File: config.mk
export PLATFORM = ihp-sg13g2
export DESIGN_NAME = sram_fifo_ctrl
export DESIGN_NICKNAME = d
export VERILOG_FILES = /design/src/rtl/sram_fifo_ctrl.sv
export SDC_FILE = /design/constraint.sdc
export NUM_CORES = 1
export LEC_CHECK = 0
export BUFFER_PORTS_ARGS = -buffer_cell sg13g2_buf_2
export CORE_ASPECT_RATIO = 1.2
export CORE_MARGIN = 20
export CORE_UTILIZATION = 41
export CTS_CLUSTER_DIAMETER = 200
export DETAILED_ROUTE_END_ITERATION = 10
export GPL_ROUTABILITY_DRIVEN = 0
export GPL_TIMING_DRIVEN = 0
export PLACE_DENSITY_LB_ADDON = 0.05
export SYNTH_ARGS = -nofsm -noshare
export SYNTH_HDL_FRONTEND = slang
export SYNTH_SLANG_ARGS = --single-unit
File: constraint.sdc
create_clock -name clk -period 1.8 [get_ports clk]
set_input_delay 0.36 -clock clk [delete_from_list [all_inputs] [get_ports clk]]
set_output_delay 0.36 -clock clk [all_outputs]
set_load 0.005 [all_outputs]
File: src/rtl/sram_fifo_ctrl.sv
// First-word-fall-through FIFO built around one SRAM2RW16x16 dual-port macro.
// Port 1 only writes, port 2 only reads, and the port-2 output latch acts as the head register.
module sram_fifo_ctrl #(
   parameter int DATA_W = 16,
   parameter int ADDR_W = 4,
   parameter int DEPTH  = 16
) (
   input  logic              clk,
   input  logic              rst_n,
   input  logic              flush,
   input  logic [DATA_W-1:0] in_data,
   input  logic              in_valid,
   output logic              in_ready,
   output logic [DATA_W-1:0] out_data,
   output logic              out_valid,
   input  logic              out_ready,
   output logic [ADDR_W:0]   count,
   output logic [ADDR_W-1:0] sram_a1,
   output logic [ADDR_W-1:0] sram_a2,
   output logic              sram_ce1,
   output logic              sram_ce2,
   output logic              sram_csb1,
   output logic              sram_csb2,
   output logic              sram_web1,
   output logic              sram_web2,
   output logic              sram_oeb1,
   output logic              sram_oeb2,
   output logic [DATA_W-1:0] sram_i1,
   input  logic [DATA_W-1:0] sram_o2
);

   localparam logic [ADDR_W:0] MEM_FULL = (ADDR_W+1)'(DEPTH);

   logic [ADDR_W-1:0] wr_ptr;
   logic [ADDR_W-1:0] rd_ptr;
   logic [ADDR_W:0]   mem_cnt;
   logic              head_vld;

   logic wr_fire;
   logic rd_issue;
   logic pop;

   assign in_ready = (mem_cnt < MEM_FULL) && !flush;
   // Write strobe is also gated by rst_n so a producer holding in_valid through reset cannot touch the macro.
   assign wr_fire  = in_valid && in_ready && rst_n;
   assign pop      = head_vld && out_ready;
   // A read only refills the latch when it is empty or being consumed this cycle.
   assign rd_issue = (mem_cnt != '0) && (!head_vld || out_ready) && !flush;

   assign out_valid = head_vld;
   assign out_data  = sram_o2;
   assign count     = mem_cnt + {{ADDR_W{1'b0}}, head_vld};

   assign sram_ce1  = clk;
   assign sram_ce2  = clk;
   assign sram_csb1 = !wr_fire;
   assign sram_web1 = sram_csb1;
   assign sram_a1   = wr_ptr;
   assign sram_i1   = in_data;
   assign sram_oeb1 = 1'b1;
   assign sram_csb2 = !rd_issue;
   assign sram_web2 = 1'b1;
   assign sram_a2   = rd_ptr;
   assign sram_oeb2 = 1'b0;

   // NOTE: state registers use non-blocking assignments so every update sees pre-edge values.
   always_ff @(posedge clk or negedge rst_n) begin
      if (!rst_n) begin
         wr_ptr   <= '0;
         rd_ptr   <= '0;
         mem_cnt  <= '0;
         head_vld <= 1'b0;
      end else if (flush) begin
         wr_ptr   <= '0;
         rd_ptr   <= '0;
         mem_cnt  <= '0;
         head_vld <= 1'b0;
      end else begin
         if (wr_fire)
            wr_ptr <= wr_ptr + 1'b1;
         if (rd_issue)
            rd_ptr <= rd_ptr + 1'b1;

         case ({wr_fire, rd_issue})
            2'b10:   mem_cnt <= mem_cnt + 1'b1;
            2'b01:   mem_cnt <= mem_cnt - 1'b1;
            default: mem_cnt <= mem_cnt;
         endcase

         if (rd_issue)
            head_vld <= 1'b1;
         else if (pop)
            head_vld <= 1'b0;
      end
   end

endmodule

File: ihp-sg13g2_excerpts/config.mk
# From ihp-sg13g2/config.mk (excerpt)
# The design's config.mk overrides what is set with ?=.
export DONT_USE_CELLS += \
sg13g2_lgcp_1 \
sg13g2_sighold \
sg13g2_slgcp_1 \
sg13g2_dfrbp_2
export CORE_MARGIN ?= 17.5
export PLACE_DENSITY ?= 0.65
export MIN_ROUTING_LAYER    ?= Metal2
export MAX_ROUTING_LAYER    ?= Metal5
File: ihp-sg13g2_excerpts/tech.lef
# From ihp-sg13g2/lef/sg13g2_tech.lef (excerpt)
LAYER Metal2
  TYPE ROUTING ;
  DIRECTION VERTICAL ;
  PITCH 0.48 ;
  WIDTH 0.20 ;
END Metal2
LAYER Metal3
  TYPE ROUTING ;
  DIRECTION HORIZONTAL ;
  PITCH 0.42 ;
  WIDTH 0.20 ;
END Metal3
LAYER Metal4
  TYPE ROUTING ;
  DIRECTION VERTICAL ;
  PITCH 0.48 ;
  WIDTH 0.20 ;
END Metal4
LAYER Metal5
  TYPE ROUTING ;
  DIRECTION HORIZONTAL ;
  PITCH 0.42 ;
  WIDTH 0.20 ;
END Metal5
# From ihp-sg13g2/lef/sg13g2_stdcell.lef (excerpt)
SITE CoreSite
  CLASS CORE ;
  SIZE 0.48 BY 3.78 ;
END CoreSite
File: ihp-sg13g2_excerpts/setRC.tcl
# From ihp-sg13g2/setRC.tcl (excerpt)
# Resistance in kohm and capacitance in pF, per um of wire. Final timing uses extracted values instead.
set_layer_rc -layer Metal2 -resistance 2.53519E-03 -capacitance 1.69121E-04
set_layer_rc -layer Metal3 -resistance 1.54329E-03 -capacitance 1.82832E-04
set_layer_rc -layer Metal4 -resistance 6.31424E-04 -capacitance 1.66454E-04
set_layer_rc -layer Metal5 -resistance 6.84051E-04 -capacitance 8.57431E-05
set_wire_rc -signal -resistance 2.07259E-03 -capacitance 1.73072E-04
set_wire_rc -clock -resistance 2.48603E-03 -capacitance 1.44812E-04
File: ihp-sg13g2_excerpts/cells.lib
/* Excerpt of the cell library that the flow read, with its values unchanged. Cells: for some kinds
   of gate, the type with the most instances after synthesis (run 1). Everything else is left out.
   */
/* ihp-sg13g2/lib/sg13g2_stdcell_typ_1p20V_25C.lib */
library (sg13g2_stdcell_typ_1p20V_25C) {
  delay_model : table_lookup;
  capacitive_load_unit (1,pf);
  leakage_power_unit : "1pW";
  time_unit : "1ns";
  voltage_unit : "1V";
  nom_temperature : 25;
  nom_voltage : 1.2;
  operating_conditions (sg13g2_stdcell_typ_1p20V_25C) {
    process : 1;
    temperature : 25;
    voltage : 1.2;
  }
  cell (sg13g2_buf_1) {
    area : 7.2576;
    cell_leakage_power : 110.317;
    pin (X) {
      direction : "output";
      function : "A";
    }
    pin (A) {
      direction : "input";
      capacitance : 0.00226339;
      rise_capacitance : 0.00229273;
      fall_capacitance : 0.00223405;
    }
  }
  cell (sg13g2_dfrbpq_1) {
    area : 48.9888;
    cell_leakage_power : 510.516;
    pin (Q) {
      direction : "output";
      function : "IQ";
    }
    pin (CLK) {
      direction : "input";
      capacitance : 0.00276968;
      rise_capacitance : 0.00296935;
      fall_capacitance : 0.00253673;
    }
    pin (D) {
      direction : "input";
      capacitance : 0.00141962;
      rise_capacitance : 0.00140953;
      fall_capacitance : 0.00142972;
    }
    pin (RESET_B) {
      direction : "input";
      capacitance : 0.00508666;
      rise_capacitance : 0.00509659;
      fall_capacitance : 0.00507838;
    }
    ff (IQ,IQN) {
      clear : "RESET_B'";
      clocked_on : "CLK";
      next_state : "D";
    }
  }
  cell (sg13g2_nor2_1) {
    area : 7.2576;
    cell_leakage_power : 82.9235;
    pin (Y) {
      direction : "output";
      function : "!(A+B)";
    }
    pin (A) {
      direction : "input";
      capacitance : 0.00304068;
      rise_capacitance : 0.00301218;
      fall_capacitance : 0.00306918;
    }
    pin (B) {
      direction : "input";
      capacitance : 0.00291906;
      rise_capacitance : 0.00299277;
      fall_capacitance : 0.00284534;
    }
  }
  cell (sg13g2_xnor2_1) {
    area : 14.5152;
    cell_leakage_power : 194.767;
    pin (Y) {
      direction : "output";
      function : "!(A^B)";
    }
    pin (A) {
      direction : "input";
      capacitance : 0.00562179;
      rise_capacitance : 0.00565498;
      fall_capacitance : 0.0055886;
    }
    pin (B) {
      direction : "input";
      capacitance : 0.00508831;
      rise_capacitance : 0.00510961;
      fall_capacitance : 0.00506701;
    }
  }
}
# == Use of the excerpt's cells after synthesis (run 1) ==
# synth_cell_usage
cell,count,area_um2
buf_1,41,297.6
dfrbpq_1,14,685.8
xnor2_1,11,159.7
nor2_1,9,65.3
types not in the excerpt (29),75,811.0
total,150,2019.4

==> impl_metrics.csv, run 1 <==
group,metric,value,unit
final_layout,fill_cells,277,
sta,worst_slack,183,ps
global_routing,grt_pass1_wl,8880,um
sta,slew_viol_final,0,
power_and_ir_drop,p_leak,131,nW
power_and_ir_drop,switching_share,30.6,%
floorplanning,die_h,117,um
floorplanning,core,0.00458,mm^2
min_path,hp-class,"reg2reg",
worst_setup_path,crit_fanout,8,
floorplanning,tapCellCount,0,
clock_tree,ctsHoldBuffers,0,
detailed_routing,drc,0,
logic_synthesis,syn_inst,150,
place,io_buffers,56,
floorplanning,start_util,44.0,%
detailed_routing,first_pass_iters,4,
logic_synthesis,yosys.area.top_type,"dfrbpq_1",
final_layout,num_antenna_cells,0,
worst_setup_path,arrival,1260,ps
clock_tree,clock_latency,250,ps
power_and_ir_drop,switchingPower,441,uW
final_layout,final_cells,225,
floorplanning,die_w,104,um
sta,fin_crit_sh,89.8,%
final_layout,drive_above_1_share,33.3,%
sta,drv_fanout,0,
sta,layout_min_cycle_time,1620,ps
floorplanning,rows,19,
power_and_ir_drop,peakVddDrop,7.06,mV
logic_synthesis,synth_area,0.00202,mm^2
final_layout,area_growth_syn_to_layout,34.6,%
logic_synthesis,ys_ff_latch,14,
final_layout,multi_input_area,885,um^2
sta,tightestPinTransition,241,ps
power_and_ir_drop,power.internal,1.00,mW
global_routing,grt_max_degree,9,
power_and_ir_drop,power,1.44,mW
logic_synthesis,yosys_warnings,1,
global_routing,grt-ovfl-total,0,
place,placedCellCount,216,
final_layout,final_common_cell,"buf_2",
power_and_ir_drop,combPwrFrac,41.3,%
final_layout,register_area,686,um^2
sta,rsz0062_at_grt,"no",
worst_setup_path,cp-end-kind,"primary output",
place,hpwlAfterDp,4930,um
worst_setup_path,path_class,"reg2out",
worst_setup_path,cp_cell_sequence,"nand3b_1 > buf_4 > buf_1 > nand2b_2 > buf_1 > buf_2",
detailed_routing,routed_via_density,5.37,
sta,hold_viol_final,0,
sta,max_freq,618,MHz
final_layout,fin_nets,264,
logic_synthesis,synth_area_leaders,"dfrbpq_1, buf_1, xnor2_1, buf_8, nor2_1",
global_routing,track_usage,6.95,%
global_routing,grt_pass1_vias,1228,
power_and_ir_drop,p_seq_share,39.0,%
detailed_routing,drt_wl_total,5980,um
detailed_routing,vias,1208,
logic_synthesis,ys_seq_area_share,34.0,%
final_layout,post-route-util,59.3,%
logic_synthesis,syn_area_per_cell,13.5,um^2
floorplanning,io_pins,92,
detailed_routing,drtAntennaViolNets,0,
logic_synthesis,synth_top_area_share,34.0,%
worst_setup_path,required,1440,ps
clock_tree,clk_pin_slew,50,ps
worst_setup_path,cpMostUsedCell,"buf_1",
sta,setup_violations,0,
sta,relSlewSlack,90.4,%
power_and_ir_drop,clockPowerShare,19.7,%
detailed_routing,wl_per_cell,26.6,um
place,pre_cts_slack,-66.3,ps
floorplanning,design.die.area,0.0122,mm^2
run_status,outcome,"completed",
logic_synthesis,yosys.cell_types.count,33,
sta,finalSetupTns,0,ps
final_layout,layout_common_cells,"buf_2, buf_1, dfrbpq_1",
worst_setup_path,start_kind,"register",
job,cap_violations,0,
global_routing,antenna_found_initial,0,
sta,clock_skew,4.50,ps
worst_setup_path,cp_slowest_cell,"dfrbpq_1",
worst_setup_path,cp_slowest_stage_delay,250,ps
power_and_ir_drop,powerDensity,530,mW/mm^2
detailed_routing,dr.first_iter.drc_count,98,
clock_tree,cts_tree,"done",
[power by group through the flow]
stage / registers (mW) / clock network (mW) / logic (mW)
finish: 0.562 / 0.284 / 0.596
global route: 0.567 / 0.312 / 0.648
global placement: 0.565 / 0.0466 / 0.549
floorplan: 0.561 / 0.0209 / 0.381
CTS: 0.562 / 0.292 / 0.586
detailed placement: 0.567 / 0.0466 / 0.579
[metrics by stage]
step | hold WS, ps | area (um^2)
2_1_floorplan | 290 | 2030
3_3_place_gp | 296 | 2530
3_5_place_dp | 307 | 2600
4_1_cts | 318 | 2710
5_1_grt | 320 | 2720
6_report | 320 | 2720
[worst paths after layout]
check / from / endpoint / slack, ps / depth (start not counted)
min in group asynchronous: rst_n / sram_a1[1] / 370 / 1
worst max-delay path: mem_cnt[4] / sram_web1 / 180 / 6
max in group asynchronous: rst_n / out_valid / 1130 / 2
worst max register to register: mem_cnt[2] / mem_cnt[3] / 520 / 6
worst min-delay path: sram_a2[3] / sram_a2[3] / 320 / 2
worst min register to register: sram_a2[3] / sram_a2[3] / 320 / 2
[cells by family after synthesis]
logic type / Yosys count / share of synthesized area, %
compound gates: 18 / 9.43
xor+xnor: 12 / 8.63
buf+inv: 54 / 21.5
flops: 14 / 34.0
mux: 1 / 0.898
other cells: 2 / 0.719
simple gates: 49 / 24.9
[final cells by class]
class | instances | share of cell area (%)
buffer | 45 | 14.1
tie | 3 | 0.801
clock buffer | 9 | 4.41
inverter | 9 | 1.87
timing repair buffer | 65 | 21.0
sequential | 14 | 25.2
multi-input combinational | 80 | 32.6
[routing by layer]
| metal | up-vias | routed length, um | track usage [%] |
|---|---|---|---|
| Metal2 | 564 | 3420 | 18.6 |
| Metal1 | 617 | - | - |
| Metal4 | 0 | 147 | 0 |
| Metal5 | - | 0 | 0 |
| Metal3 | 27 | 2420 | 10.3 |
[registers in the layout, summed over array words and instances, names as in the netlist]
register and flops:
mem_cnt 5, sram_a1 4, sram_a2 4, out_valid 1
[worst max-delay path: cells and delay by family, from the launching register on]
family	cells	cell delay [ps]
buffers and inverters	4	420
DFF	1	250
and+or+nand+nor	2	330
[Yosys cell counts]
| cell type | number |
|---|---|
| xnor2_1 | 11 |
| and2_1 | 3 |
| xor2_1 | 1 |
| a21oi_1 | 7 |
| or3_1 | 4 |
| nor4_2 | 2 |
| buf_1 | 41 |
| nand2b_2 | 1 |
| tiehi | 1 |
| nand3b_1 | 2 |
| nor2_1 | 9 |
| dfrbpq_1 | 14 |
| inv_1 | 8 |
| inv_2 | 1 |
| nor2_2 | 2 |
| a21o_1 | 3 |
| tielo | 1 |
| nor3_2 | 1 |
| a221oi_1 | 3 |
| mux2_1 | 1 |
| nand3_1 | 5 |
| or4_1 | 1 |
| nor4_1 | 3 |
| and4_1 | 1 |
| nand2b_1 | 2 |
| nand4_1 | 3 |
| nor2b_1 | 2 |
| nor3_1 | 1 |
| or2_1 | 1 |
| buf_4 | 1 |
| buf_8 | 3 |
| nand2_1 | 6 |
| o21ai_1 | 5 |
[what timing repair did]
| action | in CTS | in global routing |
|---|---|---|
| setup buffers | 1 | 2 |
| endpoints found under the setup margin | 2 | 2 |
| endpoints found under the hold margin | 0 | 0 |
| pin swaps | 1 | 1 |
| gates resized for setup | 0 | 0 |
(Power assumes the default switching activity.)
==> inputs of run 2 (changes only) <==
REMOVE_ABC_BUFFERS = 1   (was default)
SLEW_MARGIN = 20   (was default)
==> impl_metrics.csv, run 2 (synthesis results as in run 1) <==
group,metric,value,unit
min_path,hp-class,"reg2reg",
worst_setup_path,start_kind,"register",
final_layout,drive_above_1_share,24.3,%
place,place_area,0.00195,mm^2
sta,holdWs,314,ps
sta,fin_crit_sh,88.6,%
detailed_routing,first_pass_iters,4,
power_and_ir_drop,power.internal,865,uW
final_layout,fill_cells,296,
sta,relSlewSlack,85.1,%
detailed_routing,drt_wl_total,4990,um
clock_tree,cts_setup_buffers,0,
floorplanning,rows,19,
sta,hold_viol_final,0,
clock_tree,cts_tree,"done",
floorplanning,die_h,117,um
worst_setup_path,crit_end,"sram_csb2",
place,io_buffers,24,
place,hpwlAfterDp,3890,um
power_and_ir_drop,clockPowerShare,18.0,%
worst_setup_path,crit_start,"mem_cnt[0]",
detailed_routing,wl_per_cell,33.7,um
sta,setup_violations,0,
sta,worst_slack,204,ps
global_routing,grt_pass1_vias,1061,
final_layout,register_area,686,um^2
place,placedCellCount,142,
global_routing,antenna_found_initial,0,
clock_tree,htreeDepth,2,
sta,rsz0062_at_grt,"no",
clock_tree,clock_latency,180,ps
final_layout,top_register,"mem_cnt",
final_layout,layout_common_cells,"buf_2, dfrbpq_1, buf_1",
final_layout,largest_reg_flops,5,
worst_setup_path,r2r_end,"mem_cnt[1]",
detailed_routing,drtAntennaViolNets,0,
power_and_ir_drop,power,1.26,mW
sta,clock_skew,3.93,ps
final_layout,area_growth_syn_to_layout,0.449,%
worst_setup_path,timing.rr.start,"mem_cnt[4]",
worst_setup_path,rrSetupSlack,530,ps
detailed_routing,dr.first_iter.drc_count,61,
power_and_ir_drop,switchingPower,391,uW
final_layout,post-route-util,44.2,%
detailed_routing,drc,0,
worst_setup_path,path_class,"reg2out",
final_layout,final_area,0.00203,mm^2
sta,drv_fanout,0,
sta,slew_viol_final,0,
floorplanning,die_w,104,um
power_and_ir_drop,powerDensity,619,mW/mm^2
final_layout,fin_nets,186,
worst_setup_path,crit_fanout,8,
clock_tree,cts-root-buf,"buf_4",
floorplanning,design.die.area,0.0122,mm^2
floorplanning,tapCellCount,0,
sta,tightestPinTransition,372,ps
global_routing,grt-ovfl-total,0,
power_and_ir_drop,switching_share,31.1,%
worst_setup_path,arrival,1240,ps
sta,max_freq,627,MHz
clock_tree,cts-resized-gates,0,
clock_tree,cts_buffer_depth,2,
worst_setup_path,ff2ff_path_depth,6,
detailed_routing,routed_via_density,6.63,
final_layout,multi_input_area,885,um^2
power_and_ir_drop,p_seq_share,45.1,%
global_routing,grt_max_degree,9,
worst_setup_path,required,1440,ps
run_status,outcome,"completed",
worst_setup_path,cp-end-kind,"primary output",
place,pre_cts_slack,134,ps
detailed_routing,vias,981,
floorplanning,core,0.00458,mm^2
power_and_ir_drop,p_leak,166,nW
floorplanning,io_pins,92,
power_and_ir_drop,combPwrFrac,36.9,%
sta,layout_min_cycle_time,1600,ps
floorplanning,start_util,44.0,%
final_layout,num_antenna_cells,0,
clock_tree,numCtsBuffers,5,
job,cap_violations,0,
sta,finalSetupTns,0,ps
power_and_ir_drop,peakVddDrop,12.2,mV
clock_tree,ctsHoldBuffers,0,
clock_tree,clk_pin_slew,30,ps
final_layout,final_common_cell,"buf_2",
final_layout,final_cells,148,
global_routing,grt_pass1_wl,7150,um
global_routing,track_usage,5.73,%
run 2: cell count changes in the layout (fill, tap and decap cells not counted), sizes merged:
cell | before | now
buf | 119 | 42
run 2: power by group through the flow:
stage	Clock, mW	Sequential (mW)	Combinational (mW)
6_report	0.226	0.566	0.464
5_1_grt	0.250	0.573	0.518
4_1_cts	0.233	0.567	0.468
3_5_place_dp	0.0296	0.571	0.466
3_3_place_gp	0.0296	0.626	0.378
2_1_floorplan	0	0.599	0.253
run 2: final cells by class:
cell class	instances	share of cell area, %
clock buffer	8	4.83
inverter	9	2.50
multi-input combinational	80	43.6
sequential	14	33.8
tie	3	1.07
timing repair buffer	34	14.1
run 2: worst max-delay path: stages, from the launching register on:
cell      delay [ps]
dfrbpq_1         200
buf_1            210
nor2_2           130
a221oi_1         340
inv_1             80
buf_2             90
run 2: metal layers:
layer   routed length (um)  track usage (%)  share of wire, %  up-vias
Metal5                 433             1.67               8.7        -
Metal4                  89                0               1.8       26
Metal3                2140             9.24                43       41
Metal2                2320             12.1                47      450
Metal1                   -                -                 -      464
run 2: worst min-delay path by stage:
stage	from	end	slack, ps	cells after the start
global route	sram_a2[1]	sram_a2[1]	340	1
global placement	sram_a2[1]	sram_a2[1]	300	1
floorplan	sram_a2[1]	sram_a2[1]	290	1
detailed placement	sram_a2[3]	sram_a2[3]	310	2
CTS	sram_a2[3]	sram_a2[3]	320	2
finish	sram_a2[3]	sram_a2[3]	310	2
==> inputs of run 3 (changes only) <==
CELL_PAD_IN_SITES_DETAIL_PLACEMENT = 0   (was default)
CELL_PAD_IN_SITES_GLOBAL_PLACEMENT = 2   (was default)
CORE_UTILIZATION = 25   (was 41)
==> impl_metrics.csv, run 3 (synthesis results as in run 1) <==
group,metric,value,unit
detailed_routing,drt_wl_total,5680,um
sta,hold_viol_final,0,
final_layout,fin_nets,186,
final_layout,num_antenna_cells,0,
clock_tree,cts_setup_buffers,0,
global_routing,antenna_found_initial,0,
power_and_ir_drop,powerDensity,630,mW/mm^2
worst_setup_path,cp_slowest_stage_delay,390,ps
clock_tree,clock_latency,180,ps
worst_setup_path,cp_cell_sequence,"buf_1 > nor2_2 > a221oi_1 > inv_1 > buf_2",
place,placedCellCount,142,
sta,layout_min_cycle_time,1640,ps
job,cap_violations,0,
power_and_ir_drop,p_leak,356,nW
clock_tree,numCtsBuffers,5,
worst_setup_path,crit_family,"compound AO/OA/AOI/OAI gates",
worst_setup_path,start_kind,"register",
global_routing,grt_pass1_vias,1120,
floorplanning,start_util,26.2,%
detailed_routing,dr.first_iter.drc_count,63,
sta,max_freq,609,MHz
final_layout,largest_reg_flops,5,
final_layout,area_growth_syn_to_layout,0.449,%
clock_tree,htreeDepth,2,
detailed_routing,routed_via_density,6.61,
sta,setup_violations,0,
worst_setup_path,crit_fanout,8,
sta,drv_fanout,0,
clock_tree,cts-root-buf,"buf_4",
detailed_routing,drtAntennaViolNets,0,
sta,finalSetupTns,0,ps
floorplanning,rows,25,
floorplanning,core,0.00771,mm^2
sta,relSlewSlack,82.3,%
clock_tree,cts_tree,"done",
worst_setup_path,required,1440,ps
final_layout,final_cells,148,
worst_setup_path,critPathBufInv,3,
clock_tree,clk_pin_slew,40,ps
sta,tightestPinTransition,443,ps
final_layout,final_common_cell,"buf_2",
clock_tree,ctsHoldBuffers,0,
detailed_routing,wl_per_cell,38.4,um
detailed_routing,vias,978,
worst_setup_path,arrival,1280,ps
floorplanning,die_h,138,um
global_routing,grt-ovfl-total,0,
clock_tree,cts_buffer_depth,2,
floorplanning,io_pins,92,
worst_setup_path,cp_slowest_cell,"a221oi_1",
sta,fin_crit_sh,91.3,%
power_and_ir_drop,peakVddDrop,2.78,mV
floorplanning,tapCellCount,0,
worst_setup_path,cp-end-kind,"primary output",
detailed_routing,drc,0,
detailed_routing,first_pass_iters,4,
final_layout,post-route-util,26.3,%
floorplanning,design.die.area,0.0169,mm^2
place,hpwlAfterDp,4390,um
final_layout,layout_common_cells,"buf_2, dfrbpq_1, buf_1",
sta,rsz0062_at_grt,"no",
run_status,outcome,"completed",
sta,clock_skew,5.47,ps
min_path,hp-class,"reg2reg",
global_routing,grt_pass1_wl,8110,um
global_routing,grt_max_degree,9,
place,io_buffers,24,
worst_setup_path,path_class,"reg2out",
final_layout,top_register,"mem_cnt",
sta,slew_viol_final,0,
global_routing,track_usage,4.70,%
clock_tree,cts-resized-gates,0,
final_layout,drive_above_1_share,24.3,%
floorplanning,die_w,122,um
[run 3: cell counts in the layout (fill, tap and decap cells not counted)]
Identical to the previous run, type by type.
[run 3: cell type report]
| cell class | count | area (um^2) |
|---|---|---|
| inverter | 9 | 50.8 |
| fill | 561 | 5680 |
| tie | 3 | 21.8 |
| timing repair buffer | 34 | 287 |
| multi-input combinational | 80 | 885 |
| sequential | 14 | 686 |
| clock buffer | 8 | 98.0 |
[run 3: worst paths after layout]
path / start / endpoint / slack (ps) / depth (start not counted)
min reg2reg: sram_a1[3] / sram_a1[3] / 320 / 2
max: mem_cnt[1] / sram_csb2 / 160 / 5
min: sram_a1[3] / sram_a1[3] / 320 / 2
max reg2reg: mem_cnt[4] / mem_cnt[1] / 460 / 6
min in group asynchronous: rst_n / mem_cnt[2] / 620 / 2
max in group asynchronous: rst_n / mem_cnt[3] / 870 / 3
[run 3: through the flow]
stage	cell area [um^2]	hold WS [ps]	setup slack [ps]	total power [mW]
3_5_place_dp	1950	309	68.5	1.09
2_1_floorplan	1640	290	494	0.852
6_report	2030	319	157	1.28
3_3_place_gp	1860	299	-183	1.06
5_1_grt	2030	343	31.3	1.37
4_1_cts	2030	323	126	1.30
[run 3: layer usage]
layer | wire length (um) | part of all wire (%) | track usage, %
Metal2 | 2600 | 46 | 9.34
Metal3 | 2550 | 45 | 8.01
Metal4 | 90 | 1.6 | 0
Metal5 | 432 | 7.6 | 1.38
[run 3: power breakdown]
part           switching, mW  internal [mW]
clock network          0.102          0.130
registers             0.0428          0.522
logic                  0.267          0.213
[run 3: worst register-to-register path, delay by kind of cell, from the launching register on]
kind,cells,stage delay (ps)
compound gates,1,150
buf+inv,2,450
flops,1,260
simple gates,3,350
